===== src/rtl/hyperbus_pkg.sv =====
// Shared types and constants for the Wishbone-to-HyperBus bridge.
// One-hot FSM state encoding, controller word width and idle mask.
package hyperbus_pkg;

   localparam int HB_WORD_WIDTH = 16;
   localparam logic [2:0] MASK_ALL = 3'b011;

   typedef enum logic [7:0] {
      S_IDLE   = 8'b0000_0001,
      S_WR0    = 8'b0000_0010,
      S_WR1    = 8'b0000_0100,
      S_WR_END = 8'b0000_1000,
      S_RD0    = 8'b0001_0000,
      S_RD1    = 8'b0010_0000,
      S_DONE   = 8'b0100_0000,
      S_ERR    = 8'b1000_0000
   } state_e;

endpackage


===== src/rtl/hyperbus_wb_bridge_if.sv =====
// Wishbone slave bus plus HyperBus controller request/response signals.
// slave: bridge view; master: bus master / controller view.
interface hyperbus_wb_bridge_if #(
   parameter int ADDR_LENGTH = 32
);
   import hyperbus_pkg::*;

   logic                     wb_cyc_i;
   logic                     wb_stb_i;
   logic                     wb_we_i;
   logic [31:0]              wb_adr_i;
   logic [31:0]              wb_dat_i;
   logic [3:0]               wb_sel_i;
   logic [31:0]              wb_dat_o;
   logic                     wb_ack_o;
   logic                     wb_err_o;
   logic [ADDR_LENGTH-1:0]   hb_adr_o;
   logic [HB_WORD_WIDTH-1:0] hb_dat_o;
   logic [2:0]               hb_mask_o;
   logic                     hb_reg_space_o;
   logic                     hb_wrq_o;
   logic                     hb_rrq_o;
   logic                     hb_ready_i;
   logic                     hb_valid_i;
   logic [HB_WORD_WIDTH-1:0] hb_dat_i;

   modport slave (
      input  wb_cyc_i, wb_stb_i, wb_we_i,
      input  wb_adr_i, wb_dat_i, wb_sel_i,
      output wb_dat_o, wb_ack_o, wb_err_o,
      output hb_adr_o, hb_dat_o, hb_mask_o,
      output hb_reg_space_o, hb_wrq_o, hb_rrq_o,
      input  hb_ready_i, hb_valid_i, hb_dat_i
   );

   modport master (
      output wb_cyc_i, wb_stb_i, wb_we_i,
      output wb_adr_i, wb_dat_i, wb_sel_i,
      input  wb_dat_o, wb_ack_o, wb_err_o,
      input  hb_adr_o, hb_dat_o, hb_mask_o,
      input  hb_reg_space_o, hb_wrq_o, hb_rrq_o,
      output hb_ready_i, hb_valid_i, hb_dat_i
   );

endinterface


===== src/rtl/hyperbus_timeout.sv =====
// Read timeout counter: clr_i zeroes, en_i counts up to TIMEOUT_CYCLES-1.
// Ports: clk, rstn, clr_i, en_i, tc_o (terminal count reached).
module hyperbus_timeout #(
   parameter int TIMEOUT_CYCLES = 64
) (
   input  logic clk,
   input  logic rstn,
   input  logic clr_i,
   input  logic en_i,
   output logic tc_o
);

   localparam int W = $clog2(TIMEOUT_CYCLES);

   logic [W-1:0] cnt_q;
   logic [W-1:0] cnt_d;

   assign tc_o = (cnt_q == W'(TIMEOUT_CYCLES - 1));

   always_comb begin
      cnt_d = cnt_q;
      if (clr_i)
         cnt_d = '0;
      else if (en_i && !tc_o)
         cnt_d = cnt_q + W'(1);
   end

   always_ff @(posedge clk or negedge rstn) begin
      if (!rstn)
         cnt_q <= '0;
      else
         cnt_q <= cnt_d;
   end

endmodule


===== src/rtl/hyperbus_wb_bridge.sv =====
// Wishbone 32-bit slave to HyperBus controller bridge (two 16-bit words).
// Ports: clk, rstn, bus (wishbone slave side + hyperbus controller side).
module hyperbus_wb_bridge
   import hyperbus_pkg::*;
#(
   parameter int ADDR_LENGTH    = 32,
   parameter int REG_SEL_BIT    = 31,
   parameter int TIMEOUT_CYCLES = 64
) (
   input logic                 clk,
   input logic                 rstn,
   hyperbus_wb_bridge_if.slave bus
);

   state_e                 state_q, state_d;
   logic [31:0]            dat_q, dat_d;
   logic [3:0]             sel_q, sel_d;
   logic [ADDR_LENGTH-1:0] adr_q, adr_d;
   logic                   reg_q, reg_d;
   logic                   wrq_q, wrq_d;
   logic                   rrq_q, rrq_d;
   logic                   ack_q, ack_d;
   logic                   err_q, err_d;
   logic [31:0]            rdat_q, rdat_d;
   logic                   lost_q, lost_d;
   logic                   tmr_clr, tmr_en, tmo;
   logic                   req, cyc_ok;
   logic [ADDR_LENGTH-1:0] word_adr;
   logic                   unused_adr_lsb;

   assign unused_adr_lsb = ^bus.wb_adr_i[1:0];

   // Byte address >> 1 with bit0 cleared: 32-bit access = 2 HB words.
   assign word_adr = {1'b0, bus.wb_adr_i[ADDR_LENGTH-1:2], 1'b0};

   assign req = bus.wb_cyc_i & bus.wb_stb_i & ~ack_q & ~err_q;

   // A master that let go of cyc at any point gets no response,
   // even if it raises cyc again before the HB transfer finishes.
   assign cyc_ok = bus.wb_cyc_i & ~lost_q;

   hyperbus_timeout #(
      .TIMEOUT_CYCLES(TIMEOUT_CYCLES)
   ) u_tmo (
      .clk  (clk),
      .rstn (rstn),
      .clr_i(tmr_clr),
      .en_i (tmr_en),
      .tc_o (tmo)
   );

   always_comb begin
      state_d = state_q;
      dat_d   = dat_q;
      sel_d   = sel_q;
      adr_d   = adr_q;
      reg_d   = reg_q;
      wrq_d   = wrq_q;
      rrq_d   = rrq_q;
      ack_d   = 1'b0;
      err_d   = 1'b0;
      rdat_d  = rdat_q;
      lost_d  = lost_q | (~bus.wb_cyc_i & (state_q != S_IDLE));
      tmr_clr = 1'b0;
      tmr_en  = 1'b0;
      bus.hb_dat_o  = '0;
      bus.hb_mask_o = MASK_ALL;
      unique case (state_q)
         S_IDLE: begin
            lost_d = 1'b0;
            if (req) begin
               dat_d = bus.wb_dat_i;
               sel_d = bus.wb_sel_i;
               adr_d = word_adr;
               reg_d = bus.wb_adr_i[REG_SEL_BIT];
               if (bus.wb_we_i) begin
                  wrq_d   = 1'b1;
                  state_d = S_WR0;
               end else begin
                  rrq_d   = 1'b1;
                  tmr_clr = 1'b1;
                  state_d = S_RD0;
               end
            end
         end
         S_WR0: begin
            bus.hb_dat_o  = dat_q[15:0];
            bus.hb_mask_o = {1'b0, ~sel_q[1], ~sel_q[0]};
            if (bus.hb_ready_i)
               state_d = S_WR1;
         end
         S_WR1: begin
            bus.hb_dat_o  = dat_q[31:16];
            bus.hb_mask_o = {1'b0, ~sel_q[3], ~sel_q[2]};
            wrq_d   = 1'b0;
            state_d = S_WR_END;
         end
         S_WR_END: begin
            ack_d   = cyc_ok;
            state_d = S_DONE;
         end
         S_RD0: begin
            tmr_en = 1'b1;
            if (tmo) begin
               rrq_d   = 1'b0;
               err_d   = cyc_ok;
               state_d = S_ERR;
            end else if (bus.hb_valid_i) begin
               rdat_d[15:0] = bus.hb_dat_i;
               state_d      = S_RD1;
            end
         end
         S_RD1: begin
            tmr_en = 1'b1;
            if (bus.hb_valid_i) begin
               rdat_d[31:16] = bus.hb_dat_i;
               rrq_d   = 1'b0;
               ack_d   = cyc_ok;
               state_d = S_DONE;
            end else if (tmo) begin
               rrq_d   = 1'b0;
               err_d   = cyc_ok;
               state_d = S_ERR;
            end
         end
         S_DONE:  state_d = S_IDLE;
         S_ERR:   state_d = S_IDLE;
         default: state_d = S_IDLE;
      endcase
   end

   always_ff @(posedge clk or negedge rstn) begin
      if (!rstn) begin
         state_q <= S_IDLE;
         dat_q   <= '0;
         sel_q   <= '0;
         adr_q   <= '0;
         reg_q   <= 1'b0;
         wrq_q   <= 1'b0;
         rrq_q   <= 1'b0;
         ack_q   <= 1'b0;
         err_q   <= 1'b0;
         rdat_q  <= '0;
         lost_q  <= 1'b0;
      end else begin
         state_q <= state_d;
         dat_q   <= dat_d;
         sel_q   <= sel_d;
         adr_q   <= adr_d;
         reg_q   <= reg_d;
         wrq_q   <= wrq_d;
         rrq_q   <= rrq_d;
         ack_q   <= ack_d;
         err_q   <= err_d;
         rdat_q  <= rdat_d;
         lost_q  <= lost_d;
      end
   end

   assign bus.wb_dat_o       = rdat_q;
   assign bus.wb_ack_o       = ack_q;
   assign bus.wb_err_o       = err_q;
   assign bus.hb_adr_o       = adr_q;
   assign bus.hb_reg_space_o = reg_q;
   assign bus.hb_wrq_o       = wrq_q;
   assign bus.hb_rrq_o       = rrq_q;

endmodule


===== src/flat_wrapper.sv =====
// flat-port wrapper written by rule: the top's interface ports become plain ports
module hyperbus_wb_bridge_flat import hyperbus_pkg::*;
#(
   parameter int ADDR_LENGTH    = 32,
   parameter int REG_SEL_BIT    = 31,
   parameter int TIMEOUT_CYCLES = 64
)
  (clk, rstn, bus_wb_cyc_i, bus_wb_stb_i, bus_wb_we_i, bus_wb_adr_i, bus_wb_dat_i, bus_wb_sel_i, bus_wb_dat_o, bus_wb_ack_o, bus_wb_err_o, bus_hb_adr_o, bus_hb_dat_o, bus_hb_mask_o, bus_hb_reg_space_o, bus_hb_wrq_o, bus_hb_rrq_o, bus_hb_ready_i, bus_hb_valid_i, bus_hb_dat_i);
  hyperbus_wb_bridge_if #(.ADDR_LENGTH(ADDR_LENGTH)) bus_i ();
  input logic clk;
  input logic rstn;
  input wire logic [$bits(bus_i.wb_cyc_i)-1:0] bus_wb_cyc_i;
  input wire logic [$bits(bus_i.wb_stb_i)-1:0] bus_wb_stb_i;
  input wire logic [$bits(bus_i.wb_we_i)-1:0] bus_wb_we_i;
  input wire logic [$bits(bus_i.wb_adr_i)-1:0] bus_wb_adr_i;
  input wire logic [$bits(bus_i.wb_dat_i)-1:0] bus_wb_dat_i;
  input wire logic [$bits(bus_i.wb_sel_i)-1:0] bus_wb_sel_i;
  output wire logic [$bits(bus_i.wb_dat_o)-1:0] bus_wb_dat_o;
  output wire logic [$bits(bus_i.wb_ack_o)-1:0] bus_wb_ack_o;
  output wire logic [$bits(bus_i.wb_err_o)-1:0] bus_wb_err_o;
  output wire logic [$bits(bus_i.hb_adr_o)-1:0] bus_hb_adr_o;
  output wire logic [$bits(bus_i.hb_dat_o)-1:0] bus_hb_dat_o;
  output wire logic [$bits(bus_i.hb_mask_o)-1:0] bus_hb_mask_o;
  output wire logic [$bits(bus_i.hb_reg_space_o)-1:0] bus_hb_reg_space_o;
  output wire logic [$bits(bus_i.hb_wrq_o)-1:0] bus_hb_wrq_o;
  output wire logic [$bits(bus_i.hb_rrq_o)-1:0] bus_hb_rrq_o;
  input wire logic [$bits(bus_i.hb_ready_i)-1:0] bus_hb_ready_i;
  input wire logic [$bits(bus_i.hb_valid_i)-1:0] bus_hb_valid_i;
  input wire logic [$bits(bus_i.hb_dat_i)-1:0] bus_hb_dat_i;
  assign bus_i.wb_cyc_i = bus_wb_cyc_i;
  assign bus_i.wb_stb_i = bus_wb_stb_i;
  assign bus_i.wb_we_i = bus_wb_we_i;
  assign bus_i.wb_adr_i = bus_wb_adr_i;
  assign bus_i.wb_dat_i = bus_wb_dat_i;
  assign bus_i.wb_sel_i = bus_wb_sel_i;
  assign bus_wb_dat_o = bus_i.wb_dat_o;
  assign bus_wb_ack_o = bus_i.wb_ack_o;
  assign bus_wb_err_o = bus_i.wb_err_o;
  assign bus_hb_adr_o = bus_i.hb_adr_o;
  assign bus_hb_dat_o = bus_i.hb_dat_o;
  assign bus_hb_mask_o = bus_i.hb_mask_o;
  assign bus_hb_reg_space_o = bus_i.hb_reg_space_o;
  assign bus_hb_wrq_o = bus_i.hb_wrq_o;
  assign bus_hb_rrq_o = bus_i.hb_rrq_o;
  assign bus_i.hb_ready_i = bus_hb_ready_i;
  assign bus_i.hb_valid_i = bus_hb_valid_i;
  assign bus_i.hb_dat_i = bus_hb_dat_i;
  hyperbus_wb_bridge #(.ADDR_LENGTH(ADDR_LENGTH), .REG_SEL_BIT(REG_SEL_BIT), .TIMEOUT_CYCLES(TIMEOUT_CYCLES)) u_core (.clk(clk), .rstn(rstn), .bus(bus_i));
endmodule

===== config.mk =====
export PLATFORM = asap7
export DESIGN_NAME = hyperbus_wb_bridge_flat
export DESIGN_NICKNAME = d
export VERILOG_FILES = /design/src/rtl/hyperbus_pkg.sv /design/src/rtl/hyperbus_wb_bridge_if.sv /design/src/rtl/hyperbus_timeout.sv /design/src/rtl/hyperbus_wb_bridge.sv /design/src/flat_wrapper.sv
export SDC_FILE = /design/constraint.sdc
export NUM_CORES = 1
export LEC_CHECK = 0
export ABC_AREA = 1
export ABC_CLOCK_PERIOD_IN_PS = 300
export BUFFER_PORTS_ARGS = -buffer_cell BUFx2_ASAP7_75t_R
export CAP_MARGIN = 10
export CORE_MARGIN = 1.5
export CORE_UTILIZATION = 40
export CORNER = TC
export DETAILED_ROUTE_END_ITERATION = 10
export HOLD_SLACK_MARGIN = 15.0
export PLACE_DENSITY = 0.67
export SLEW_MARGIN = 20
export SYNTH_ARGS = -nofsm -noshare
export SYNTH_HDL_FRONTEND = slang
export SYNTH_SLANG_ARGS = --single-unit

===== constraint.sdc =====
# times in ps, capacitances in fF
create_clock -name clk -period 300 [get_ports clk]
set_input_delay 75 -clock clk [delete_from_list [all_inputs] [get_ports clk]]
set_output_delay 75 -clock clk [all_outputs]
set_load 3 [all_outputs]

==> results of run 1 <==
==> what timing repair did <==
action,CTS,global route
hold buffers,54,1
gates cloned,1,0
gates resized for setup,26,1
setup buffers,4,2
endpoints found under the setup margin,18,41
hold endpoints to repair,82,6
pin swaps,3,5
==> final cells by class <==
class                   instances  area share
well taps                     104      0.0264
inverters                      87      0.0343
clock buffers                  20      0.0347
repair buffers                265       0.186
tie cells                     120      0.0457
flip-flops and latches        117       0.386
clock inverters                12      0.0116
multi-input cells             301       0.275
==> worst paths after layout <==
kind | slack (ps) | start | endpoint
worst max-delay path | -70 | u_core.state_q[3] | bus_hb_dat_o[7]
worst min-delay path | 23 | bus_wb_we_i | u_core.state_q[1]
worst max register to register | 12 | u_core.state_q[2] | u_core.dat_q[26]
worst min register to register | 56 | u_core.bus.wb_dat_o[0] | u_core.bus.wb_dat_o[0]
max in group asynchronous | 162 | rstn | u_core.bus.hb_adr_o[21]
min in group asynchronous | 30 | rstn | u_core.bus.wb_dat_o[24]
==> per-stage QoR <==
| stage | area, um2 | util | worst slack (ps) | TNS (ps) | power (mW) |
|---|---|---|---|---|---|
| after floorplan | 88.3 | - | 2.31 | 0 | 1.62 |
| after global placement | 104 | 0.517 | 8.74 | 0 | 1.88 |
| after detailed placement | 104 | 0.517 | 6.56 | 0 | 1.88 |
| after CTS | 115 | 0.568 | -71.6 | -1251 | 2.42 |
| after global routing | 115 | 0.570 | -82.2 | -1449 | 2.49 |
| final | 115 | 0.570 | -70.2 | -1228 | 2.40 |
==> placed cells by master (no fill, tap or decap), drive strengths merged, types with 2 or more instances in the layout <==
cell type and instances:
BUF 285, DFFASRHQN 117, TIEHI 117, INV 98
AO21 73, NAND2 56, NOR2 51, AND3 37
OAI21 25, OA21 19, OAI22 16, NAND3 9
AND2 6, XOR2 4, TIELO 3, AOI21 2
NOR3 2
==> flip-flops by register name (all words and copies together), names as in the netlist <==
name,count
u_core.bus.wb_err_o,1
u_core.dat_q,32
u_core.bus.wb_dat_o,32
u_core.lost_q,1
u_core.bus.wb_ack_o,1
u_core.sel_q,4
u_core.bus.hb_rrq_o,1
u_core.bus.hb_wrq_o,1
u_core.bus.hb_adr_o,30
u_core.state_q,8
u_core.u_tmo.cnt_q,6
==> critical path: cells and delay by family (launching register included) <==
kind | cells | cell delay (ps)
buffers and inverters | 3 | 78
flip-flops | 1 | 69
AND/OR/NAND/NOR | 2 | 48
AO/OA/AOI/OAI | 1 | 14
==> kinds of logic (layout without fill, tap and decap cells) <==
| kind of cell | count (synthesis) | count (layout) |
|---|---|---|
| xor gates and xnor gates | 4 | 4 |
| DFF | 117 | 117 |
| other | 2 | 120 |
| and+or+nand+nor | 162 | 162 |
| AOI/OAI and AO/OA | 135 | 135 |
| buffers and inverters | 119 | 384 |
==> power by group <==
| group | leakage [nW] | switching (mW) | total [mW] | internal, mW |
|---|---|---|---|---|
| Clock | 7.30 | 0.215 | 0.510 | 0.295 |
| Sequential | 20.1 | 0.140 | 0.877 | 0.737 |
| Combinational | 59.6 | 0.552 | 1.01 | 0.462 |
==> per-layer routing <==
| layer | global-route usage | vias to the layer above |
|---|---|---|
| M1 | - | 2324 |
| M2 | 0.172 | 3178 |
| M3 | 0.128 | 389 |
| M4 | 0.0375 | 86 |
| M5 | 0.0237 | 2 |
| M6 | 0 | 0 |
| M7 | 0 | - |
==> summary.md, run 1 <==
| Metric | Value |
|---|---|
| FF-to-FF path depth | 7 |
| Area leader, netlist | DFFASRHQNx1 |
| # DRC | 0 |
| Initial Util | 0.411 |
| Synth top area cells | DFFASRHQNx1, AO21x1, NOR2x1, INVx1, AND3x1 |
| Fin Hold WS | 22.6 ps |
| Synth top cells by count | DFFASRHQNx1, INVx1, AO21x1 |
| Most common cell in the netlist | DFFASRHQNx1 |
| Vias in the first global route | 5671 |
| Hold WC Path Type | input pin to flop |
| Synth Instances | 539 |
| Final Slew Violations | 0 |
| Critical path type | flop to primary output |
| Boundary pin count | 179 |
| Worst-path clk slew | 14 ps |
| Max-cap violations | 0 |
| Die Y | 17.4 um |
| Yosys top cell area share | 0.535 |
| Slowest-stage cell, CP | DFFASRHQNx1 |
| Port Buf Inserts | 173 |
| Hold Fails Final Rpt | 0 |
| Failing checks | setup timing |
| Crit path launch type | flop |
| Setup crit end kind | primary output |
| Cell Pwr Density | 20900 nW/um2 |
| Worst-path fanout max | 6 |
| Hpwl dp | 1300 um |
| Worst-Margin Slew | 116 ps |
| Clk sinks | 117 |
| VDD IR-drop max | 6.36 mV |
| Share of cells above drive strength 1 | 0.395 |
| Unique masters post-synth | 31 |
| Seq/Total Area, Yosys | 0.535 |
| Vias per Instance | 5.83 |
| Post-Place Cells | 932 |
| Main synth FF type | DFFASRHQNx1 |
| Pin count of the biggest net entering global routing | 50 |
| Multi-input gate area in the final layout | 31.6 um2 |
| CTS H-tree depth | 4 |
| Crit-path cells | BUFx3, AND3x4, NAND2x2, BUFx6f, OAI22x1, BUFx3 |
| Die Area | 303 um2 |
| RSZ-0062 raised after global routing | yes |
| Post-route ant nets | 0 |
| Die X | 17.4 um |
| Wire length per cell | 1.71 um |
| Fin crit share | 1.23 |
| Xor/xnor share of the synthesized area | 0.00774 |
| Clock skew | 4.96 ps |
| Diodes inserted | 0 |
| Crit path DAT | 295 ps |
| Async SR Flop Fraction | 1.00 |
| WP data required | 225 ps |
| Filler instances | 1025 |
| CP max stage delay | 69 ps |
| Vias | 5979 |
| Synth Warn # | 1 |
| Crit path setup slack, layout | -70.2 ps |
| Status | finished with violations |
| Wire length on M2 | 715 um |
| M4 WL | 212 um |
| Global-route wire length before repair | 2860 um |
| Drt pass-1 iters | 2 |
| Area growth, synth to finish | 38.6% |
| Leakage | 87.0 nW |
| Routed wl M3 | 755 um |
| Min cycle time layout | 370 ps |
| Syn avg cell area | 0.154 um2 |
| Main combinational cell family by area after synthesis | simple AND/OR/NAND/NOR gates |
| Routability congestion estimate | 0.530 |
| Total CTS buffers | 17 |
| Layout net count | 1000 |
| Worst Hold Depth | 3 |
| Post-synthesis adder-cell area fraction | 0 |
| Routed Wire Length | 1760 um |
| Skew-Pair Late Insertion Delay | 83 ps |
| Max_slew headroom | 0.637 |
| Tot GR Track Use | 0.0729 |
| Compound-cell area share of the yosys netlist | 0.167 |
| #FFs+latches synth | 117 |
| Simple-gate portion of the synthesized area | 0.204 |
| Most common cell on crit path | BUFx3 |
| DR iter-0 viols | 145 |
| Netlist Area Pre-Place | 82.9 um2 |
| CTS Buffer Depth | 2 |
| Sequential cell area | 44.4 um2 |
| Peak Freq | 2.70 GHz |
| Gr ovfl total | 0 |
| Core ar. | 202 um2 |
| CTS tree | done |
| Root buffer cell | BUFx4 |
| Row count | 52 |
| # setup viols final | 18 |
| Non-filler instance count after layout | 1026 |
Power figures use the tool's default switching activity.
==> run 2: changes to the inputs <==
BUFFER_PORTS_ARGS = default   (was -buffer_cell BUFx2_ASAP7_75t_R)
DONT_BUFFER_PORTS = 1   (was default)
PLACE_DENSITY = default   (was 0.67)
SYNTH_HIERARCHICAL = 1   (was default)
SYNTH_MINIMUM_KEEP_SIZE = 0   (was default)
==> summary.md, run 2 <==
| Metric | Value |
|---|---|
| Vias per Instance | 6.32 (+8.4%) |
| CTS H-tree depth | 4 (unchanged) |
| Worst-path fanout max | 5 (-1) |
| Peak Freq | 2.77 GHz (+2.6%) |
| Diodes inserted | 0 (unchanged) |
| Pin count of the biggest net entering global routing | 118 (+140%) |
| Boundary pin count | 179 (unchanged) |
| # setup viols final | 18 (unchanged) |
| DR iter-0 viols | 119 (-18%) |
| Fin Hold WS | 21.3 ps (-1.28 ps) |
| Core ar. | 208 um2 (+3.1%) |
| Layout net count | 956 (-4.4%) |
| Synth top cells by count | DFFASRHQNx1, INVx1, NAND2x1 |
| # DRC | 0 (unchanged) |
| Failing checks | setup timing |
| Fin Setup TNS | -1074 ps (+154 ps) |
| Synth Instances | 569 (+5.6%) |
| VDD IR-drop max | 4.91 mV (-23%) |
| Highest routed layer | M5 |
| Die Y | 17.5 um (+0.85%) |
| Root buffer cell | BUFx4 |
| Clk sinks | 117 (unchanged) |
| Tot GR Track Use | 0.0753 (+0.00239) |
| Hpwl dp | 1330 um (+2.1%) |
| Routed Wire Length | 1960 um (+12%) |
| Drt pass-1 iters | 4 (+2) |
| CTS Buffer Depth | 2 (unchanged) |
| Critical path type | flop to primary output |
| FF-to-FF path depth | 10 (+3) |
| Synth top area cells | DFFASRHQNx1, NAND2x1, AND3x1, AO21x1, INVx1 |
| Area leader, netlist | DFFASRHQNx1 |
| Netlist Area Pre-Place | 84.6 um2 (+2.1%) |
| Worst-path clk slew | 15 ps (about the same) |
| Hold Fails Final Rpt | 0 (unchanged) |
| Commonest non-fill, non-tap cell in the layout | BUFx2 |
| Synth Warn # | 34 (+33) |
| Yosys top cell area share | 0.524 (-0.0108) |
| Status | finished with violations |
| Max_slew headroom | 0.267 (-0.370) |
| Share of cells above drive strength 1 | 0.348 (-0.0470) |
| Final Slew Violations | 0 (unchanged) |
| CTS tree | done |
| Min cycle time layout | 361 ps (-9.22 ps) |
| Clock skew | 4.59 ps (-0.373 ps) |
| Die X | 17.5 um (+0.85%) |
| RSZ-0062 raised after global routing | yes |
| Wire length per cell | 1.99 um (+16%) |
| Commonest cells after routing, fill and taps aside | BUFx2, DFFASRHQNx1, TIEHIx1, INVx1, NAND2x1 |
| Setup WS pre-CTS | 4.50 ps (-2.06 ps) |
| Seq/Total Area, Yosys | 0.524 (-0.0108) |
| Reg2reg start | u_core/state_q[2] |
| Routability congestion estimate | 0.563 (+6.1%) |
| Row count | 53 (+1.9%) |
| Hold WC Path Type | input pin to async pin |
| Vias | 6210 (+3.9%) |
| Total CTS buffers | 17 (unchanged) |
| Initial Util | 0.407 (-0.00404) |
| Non-filler instance count after layout | 983 (-4.2%) |
| Port Buf Inserts | 0 (-100%) |
| Syn avg cell area | 0.149 um2 (-3.3%) |
| Wire length on M2 | 703 um (-1.7%) |
| Leakage | 84.1 nW (-3.4%) |
| Tot Pwr | 2.38 mW (-0.87%) |
| Worst reg2reg setup slack | 6 ps (-6 ps) |
| Worst-Margin Slew | 235 ps (+118 ps) |
| Post-route ant nets | 0 (unchanged) |
| Post-Place Cells | 782 (-16%) |
| Async SR Flop Fraction | 1.00 (unchanged) |
| Most common cell in the netlist | DFFASRHQNx1 |
| Setup crit end kind | primary output |
| Routed wl M3 | 919 um (+22%) |
| Crit path launch type | flop |
| Unique masters post-synth | 29 (-6.5%) |
| WP data required | 225 ps (about the same) |
| Cell Pwr Density | 21300 nW/um2 (+1.8%) |
| Area growth, synth to finish | 32.2% |
| M4 WL | 238 um (+12%) |
| Vias in the first global route | 5856 (+3.3%) |
| Gr ovfl total | 0 (unchanged) |
| Max-cap violations | 0 (unchanged) |
| #FFs+latches synth | 117 (unchanged) |
| Fin crit share | 1.20 (-0.0307) |
| Crit path DAT | 286 ps (-9 ps) |
| Global-route wire length before repair | 2970 um (+4.0%) |
| Crit path setup slack, layout | -60.9 ps (+9.22 ps) |
| Die Area | 308 um2 (+1.7%) |
| Capture point of the worst reg-to-reg path | u_core/u_tmo/cnt_q[1] |
| Main synth FF type | DFFASRHQNx1 |
| Skew-Pair Late Insertion Delay | 82 ps (about the same) |
==> run 2: changes by cell type in the layout (fill, tap and decap cells not counted), sizes merged, moves of 12 or more <==
cell / delta
NOR2: -12
BUF: -68
OAI21: -14
AND3: +18
AO21: -26
NAND2: +18
AOI21: +18
OA21: +19
==> run 2: power breakdown <==
part / switching [mW] / internal (mW)
logic: 0.583 / 0.406
registers: 0.132 / 0.736
clock network: 0.195 / 0.329
total: 0.909 / 1.47
==> run 2: final cells by class <==
type / count / area (um2)
repair buffers: 191 / 16.0
clock buffers: 26 / 4.78
tie cells: 120 / 5.25
repair inverters: 1 / 0.0875
well taps: 106 / 3.09
clock inverters: 5 / 0.408
flip-flops and latches: 117 / 44.4
fillers: 999 / 96.1
multi-input cells: 322 / 33.4
inverters: 95 / 4.45
==> run 2: critical path, stage by stage (launching register included) <==
cell	delay (ps)
DFFASRHQNx1	75
INVx2	21
NAND2x2	13
NOR2x2	21
NAND2x2	21
BUFx6f	25
OAI22x1	25
==> run 2: cell families (layout without fill, tap and decap cells) <==
family | Yosys count | after routing | synth area share
other | 3 | 120 | 0.00155
buffers and inverters | 127 | 318 | 0.0843
flip-flops | 117 | 117 | 0.524
XOR/XNOR | 1 | 1 | 0.00190
AO/OA/AOI/OAI | 135 | 135 | 0.171
AND/OR/NAND/NOR | 186 | 186 | 0.217
==> run 2: worst max-delay path by stage <==
stage,slack [ps],startpoint,depth (start not counted),endpoint
after floorplan,-7,u_core/state_q[5],11,u_core/u_tmo/cnt_q[1]
after global placement,5,u_core/state_q[1],5,bus_hb_dat_o[0]
after detailed placement,5,u_core/state_q[1],5,bus_hb_dat_o[0]
after CTS,-73,u_core/state_q[1],6,bus_hb_dat_o[8]
after global routing,-76,u_core/state_q[1],6,bus_hb_dat_o[4]
final,-61,u_core/state_q[1],6,bus_hb_dat_o[7]
==> run 2: layer usage <==
metal,up-vias,track usage
M1,2283,-
M6,0,0
M7,-,0
M5,0,0.0278
M3,426,0.145
M4,101,0.0370
M2,3400,0.161
==> run 2: metrics by stage <==
stage,cell area [um2],util
floorplan,90.2,-
global placement,92.4,0.445
detailed placement,92.4,0.445
CTS,109,0.522
global route,112,0.538
finish,112,0.538
==> run 2: what timing repair did <==
item	in CTS	in global routing
cloned	1	3
setup buffers	4	22
endpoints found under the hold margin	219	2
hold buffers	139	2
pin swaps	9	23
endpoints found under the setup margin	18	78
==> run 3: changes to the inputs <==
CTS_BUF_LIST = BUFx8_ASAP7_75t_R   (was default)
==> summary.md, run 3 (same netlist as run 2, synthesis figures left out) <==
| Metric | Value |
|---|---|
| Status | finished with violations |
| Failing checks | setup timing |
| Peak Freq | 2.92 GHz (+5.4%) |
| Highest routed layer | M5 |
| Clk sinks | 117 (unchanged) |
| Hold Fails Final Rpt | 0 (unchanged) |
| CTS H-tree depth | 4 (unchanged) |
| Routed Wire Length | 1850 um (-5.7%) |
| Max_slew headroom | 0.279 (+0.0121) |
| Fin Setup TNS | -745 ps (+329 ps) |
| Fin crit share | 1.14 (-0.0615) |
| Routability congestion estimate | 0.563 (unchanged) |
| Crit path setup slack, layout | -42.5 ps (+18.5 ps) |
| Setup WS pre-CTS | 4.50 ps (unchanged) |
| Crit path DAT | 267 ps (-18 ps) |
| Die Area | 308 um2 (unchanged) |
| WP data required | 225 ps (about the same) |
| Dpl cell area | 92.4 um2 (unchanged) |
| Slowest-stage cell, CP | DFFASRHQNx1 |
| Pin count of the biggest net entering global routing | 118 (unchanged) |
| Crit-path cells | NAND2x2, NOR3x1, BUFx3, AND3x1, OR3x1 |
| Leakage | 73.0 nW (-13%) |
| Root buffer cell | BUFx8 |
| Critical path type | flop to primary output |
| Diodes inserted | 0 (unchanged) |
| Drt pass-1 iters | 4 (unchanged) |
| Non-filler instance count after layout | 867 (-12%) |
| RSZ-0062 raised after global routing | yes |
| Setup crit end kind | primary output |
| Area growth, synth to finish | 20.5% |
| VDD IR-drop max | 4.58 mV (-6.6%) |
| Die X | 17.5 um (unchanged) |
| Total CTS buffers | 17 (unchanged) |
| Routed wl M3 | 828 um (-9.9%) |
| Hold WC Path Type | input pin to flop |
| Row count | 53 (unchanged) |
| Final Slew Violations | 0 (unchanged) |
| Post-route ant nets | 0 (unchanged) |
| Final Cell Area | 102 um2 (-8.8%) |
| Share of cells above drive strength 1 | 0.243 (-0.105) |
| Core ar. | 208 um2 (unchanged) |
| CTS Buffer Depth | 2 (unchanged) |
| Post-Place Cells | 782 (unchanged) |
| Crit path launch type | flop |
| Final core utilization | 0.490 (-0.0476) |
| Gr ovfl total | 0 (unchanged) |
| Hpwl dp | 1330 um (unchanged) |
| Worst-path clk slew | 14 ps (about the same) |
| Commonest cells after routing, fill and taps aside | DFFASRHQNx1, TIEHIx1, INVx1, NAND2x1, AND3x1 |
| Max-cap violations | 0 (unchanged) |
| Global-route wire length before repair | 2780 um (-6.5%) |
| DR iter-0 viols | 98 (-18%) |
| M4 WL | 274 um (+15%) |
| Skew-Pair Late Insertion Delay | 61 ps (-21 ps) |
| Initial Util | 0.407 (unchanged) |
| Port Buf Inserts | 0 (unchanged) |
| Filler instances | 1057 (+5.8%) |
| Die Y | 17.5 um (unchanged) |
| Min cycle time layout | 342 ps (-18.5 ps) |
| CTS tree | done |
| Worst-path fanout max | 3 (-2) |
| Wire length per cell | 2.13 um (+7.0%) |
| # DRC | 0 (unchanged) |
| Cell Pwr Density | 21600 nW/um2 (+1.7%) |
| Clock skew | 3.45 ps (-1.13 ps) |
| # setup viols final | 18 (unchanged) |
| Boundary pin count | 179 (unchanged) |
| Layout net count | 840 (-12%) |
| Tot GR Track Use | 0.0716 (-0.00374) |
| Worst-Margin Slew | 231 ps (-3.88 ps) |
| Wire length on M2 | 639 um (-9.1%) |
| Vias in the first global route | 5182 (-12%) |
| Vias | 5608 (-9.7%) |
| CP max stage delay | 79 ps (+4 ps) |
| Vias per Instance | 6.47 (+2.4%) |
| Tot Pwr | 2.21 mW (-7.3%) |
| Fin Hold WS | 17.8 ps (-3.53 ps) |
==> run 3: cell count changes in the layout (fill, tap and decap cells not counted), sizes merged <==
cell,change
INV,+8
BUF,-124
==> run 3: path summary, 6_finish.rpt <==
path / start / endpoint / slack [ps] / cells past startpoint
max reg2reg: u_core/state_q[0] / u_core/bus.hb_reg_space_o / 9 / 7
max: u_core/state_q[0] / bus_hb_mask_o[0] / -42 / 5
max in group asynchronous: rstn / u_core/state_q[0] / 161 / 1
min in group asynchronous: rstn / u_core/bus.wb_dat_o[4] / 26 / 1
min reg2reg: u_core/bus.wb_dat_o[0] / u_core/bus.wb_dat_o[0] / 57 / 1
min: bus_hb_dat_i[12] / u_core/bus.wb_dat_o[12] / 18 / 2
==> run 3: critical path, delay by kind of cell, from the launching register on <==
| family | cells | cell delay (ps) |
|---|---|---|
| buffers and inverters | 1 | 26 |
| flip-flops | 1 | 79 |
| AND/OR/NAND/NOR | 4 | 100 |
==> run 3: routing by layer <==
metal  up-vias  track usage
M1        2051            -
M2        3062        0.149
M3         384        0.130
M4         111       0.0499
M5           0       0.0273
M6           0            0
M7           -            0
==> run 3: where the power goes <==
part | internal [mW] | total (mW) | switching (mW)
Combinational | 0.375 | 0.940 | 0.565
Clock | 0.215 | 0.399 | 0.184
Sequential | 0.735 | 0.867 | 0.132
Total | 1.33 | 2.21 | 0.881
==> run 3: timing repair <==
action	CTS	global route
pin swaps	9	19
endpoints found under the setup margin	18	76
hold endpoints to repair	129	15
cloned	1	2
setup buffers	4	20
hold buffers	13	15
==> run 3: layout make-up <==
type | count | area [um2] | area share
clock buffer | 18 | 3.15 | 0.0309
clock inverter | 13 | 0.831 | 0.00815
inverter | 95 | 4.45 | 0.0436
multi-input combinational | 322 | 33.4 | 0.328
sequential | 117 | 44.4 | 0.435
tap | 106 | 3.09 | 0.0303
tie | 120 | 5.25 | 0.0515
timing repair buffer | 75 | 7.33 | 0.0719
timing repair inverter | 1 | 0.0875 | 0.000858
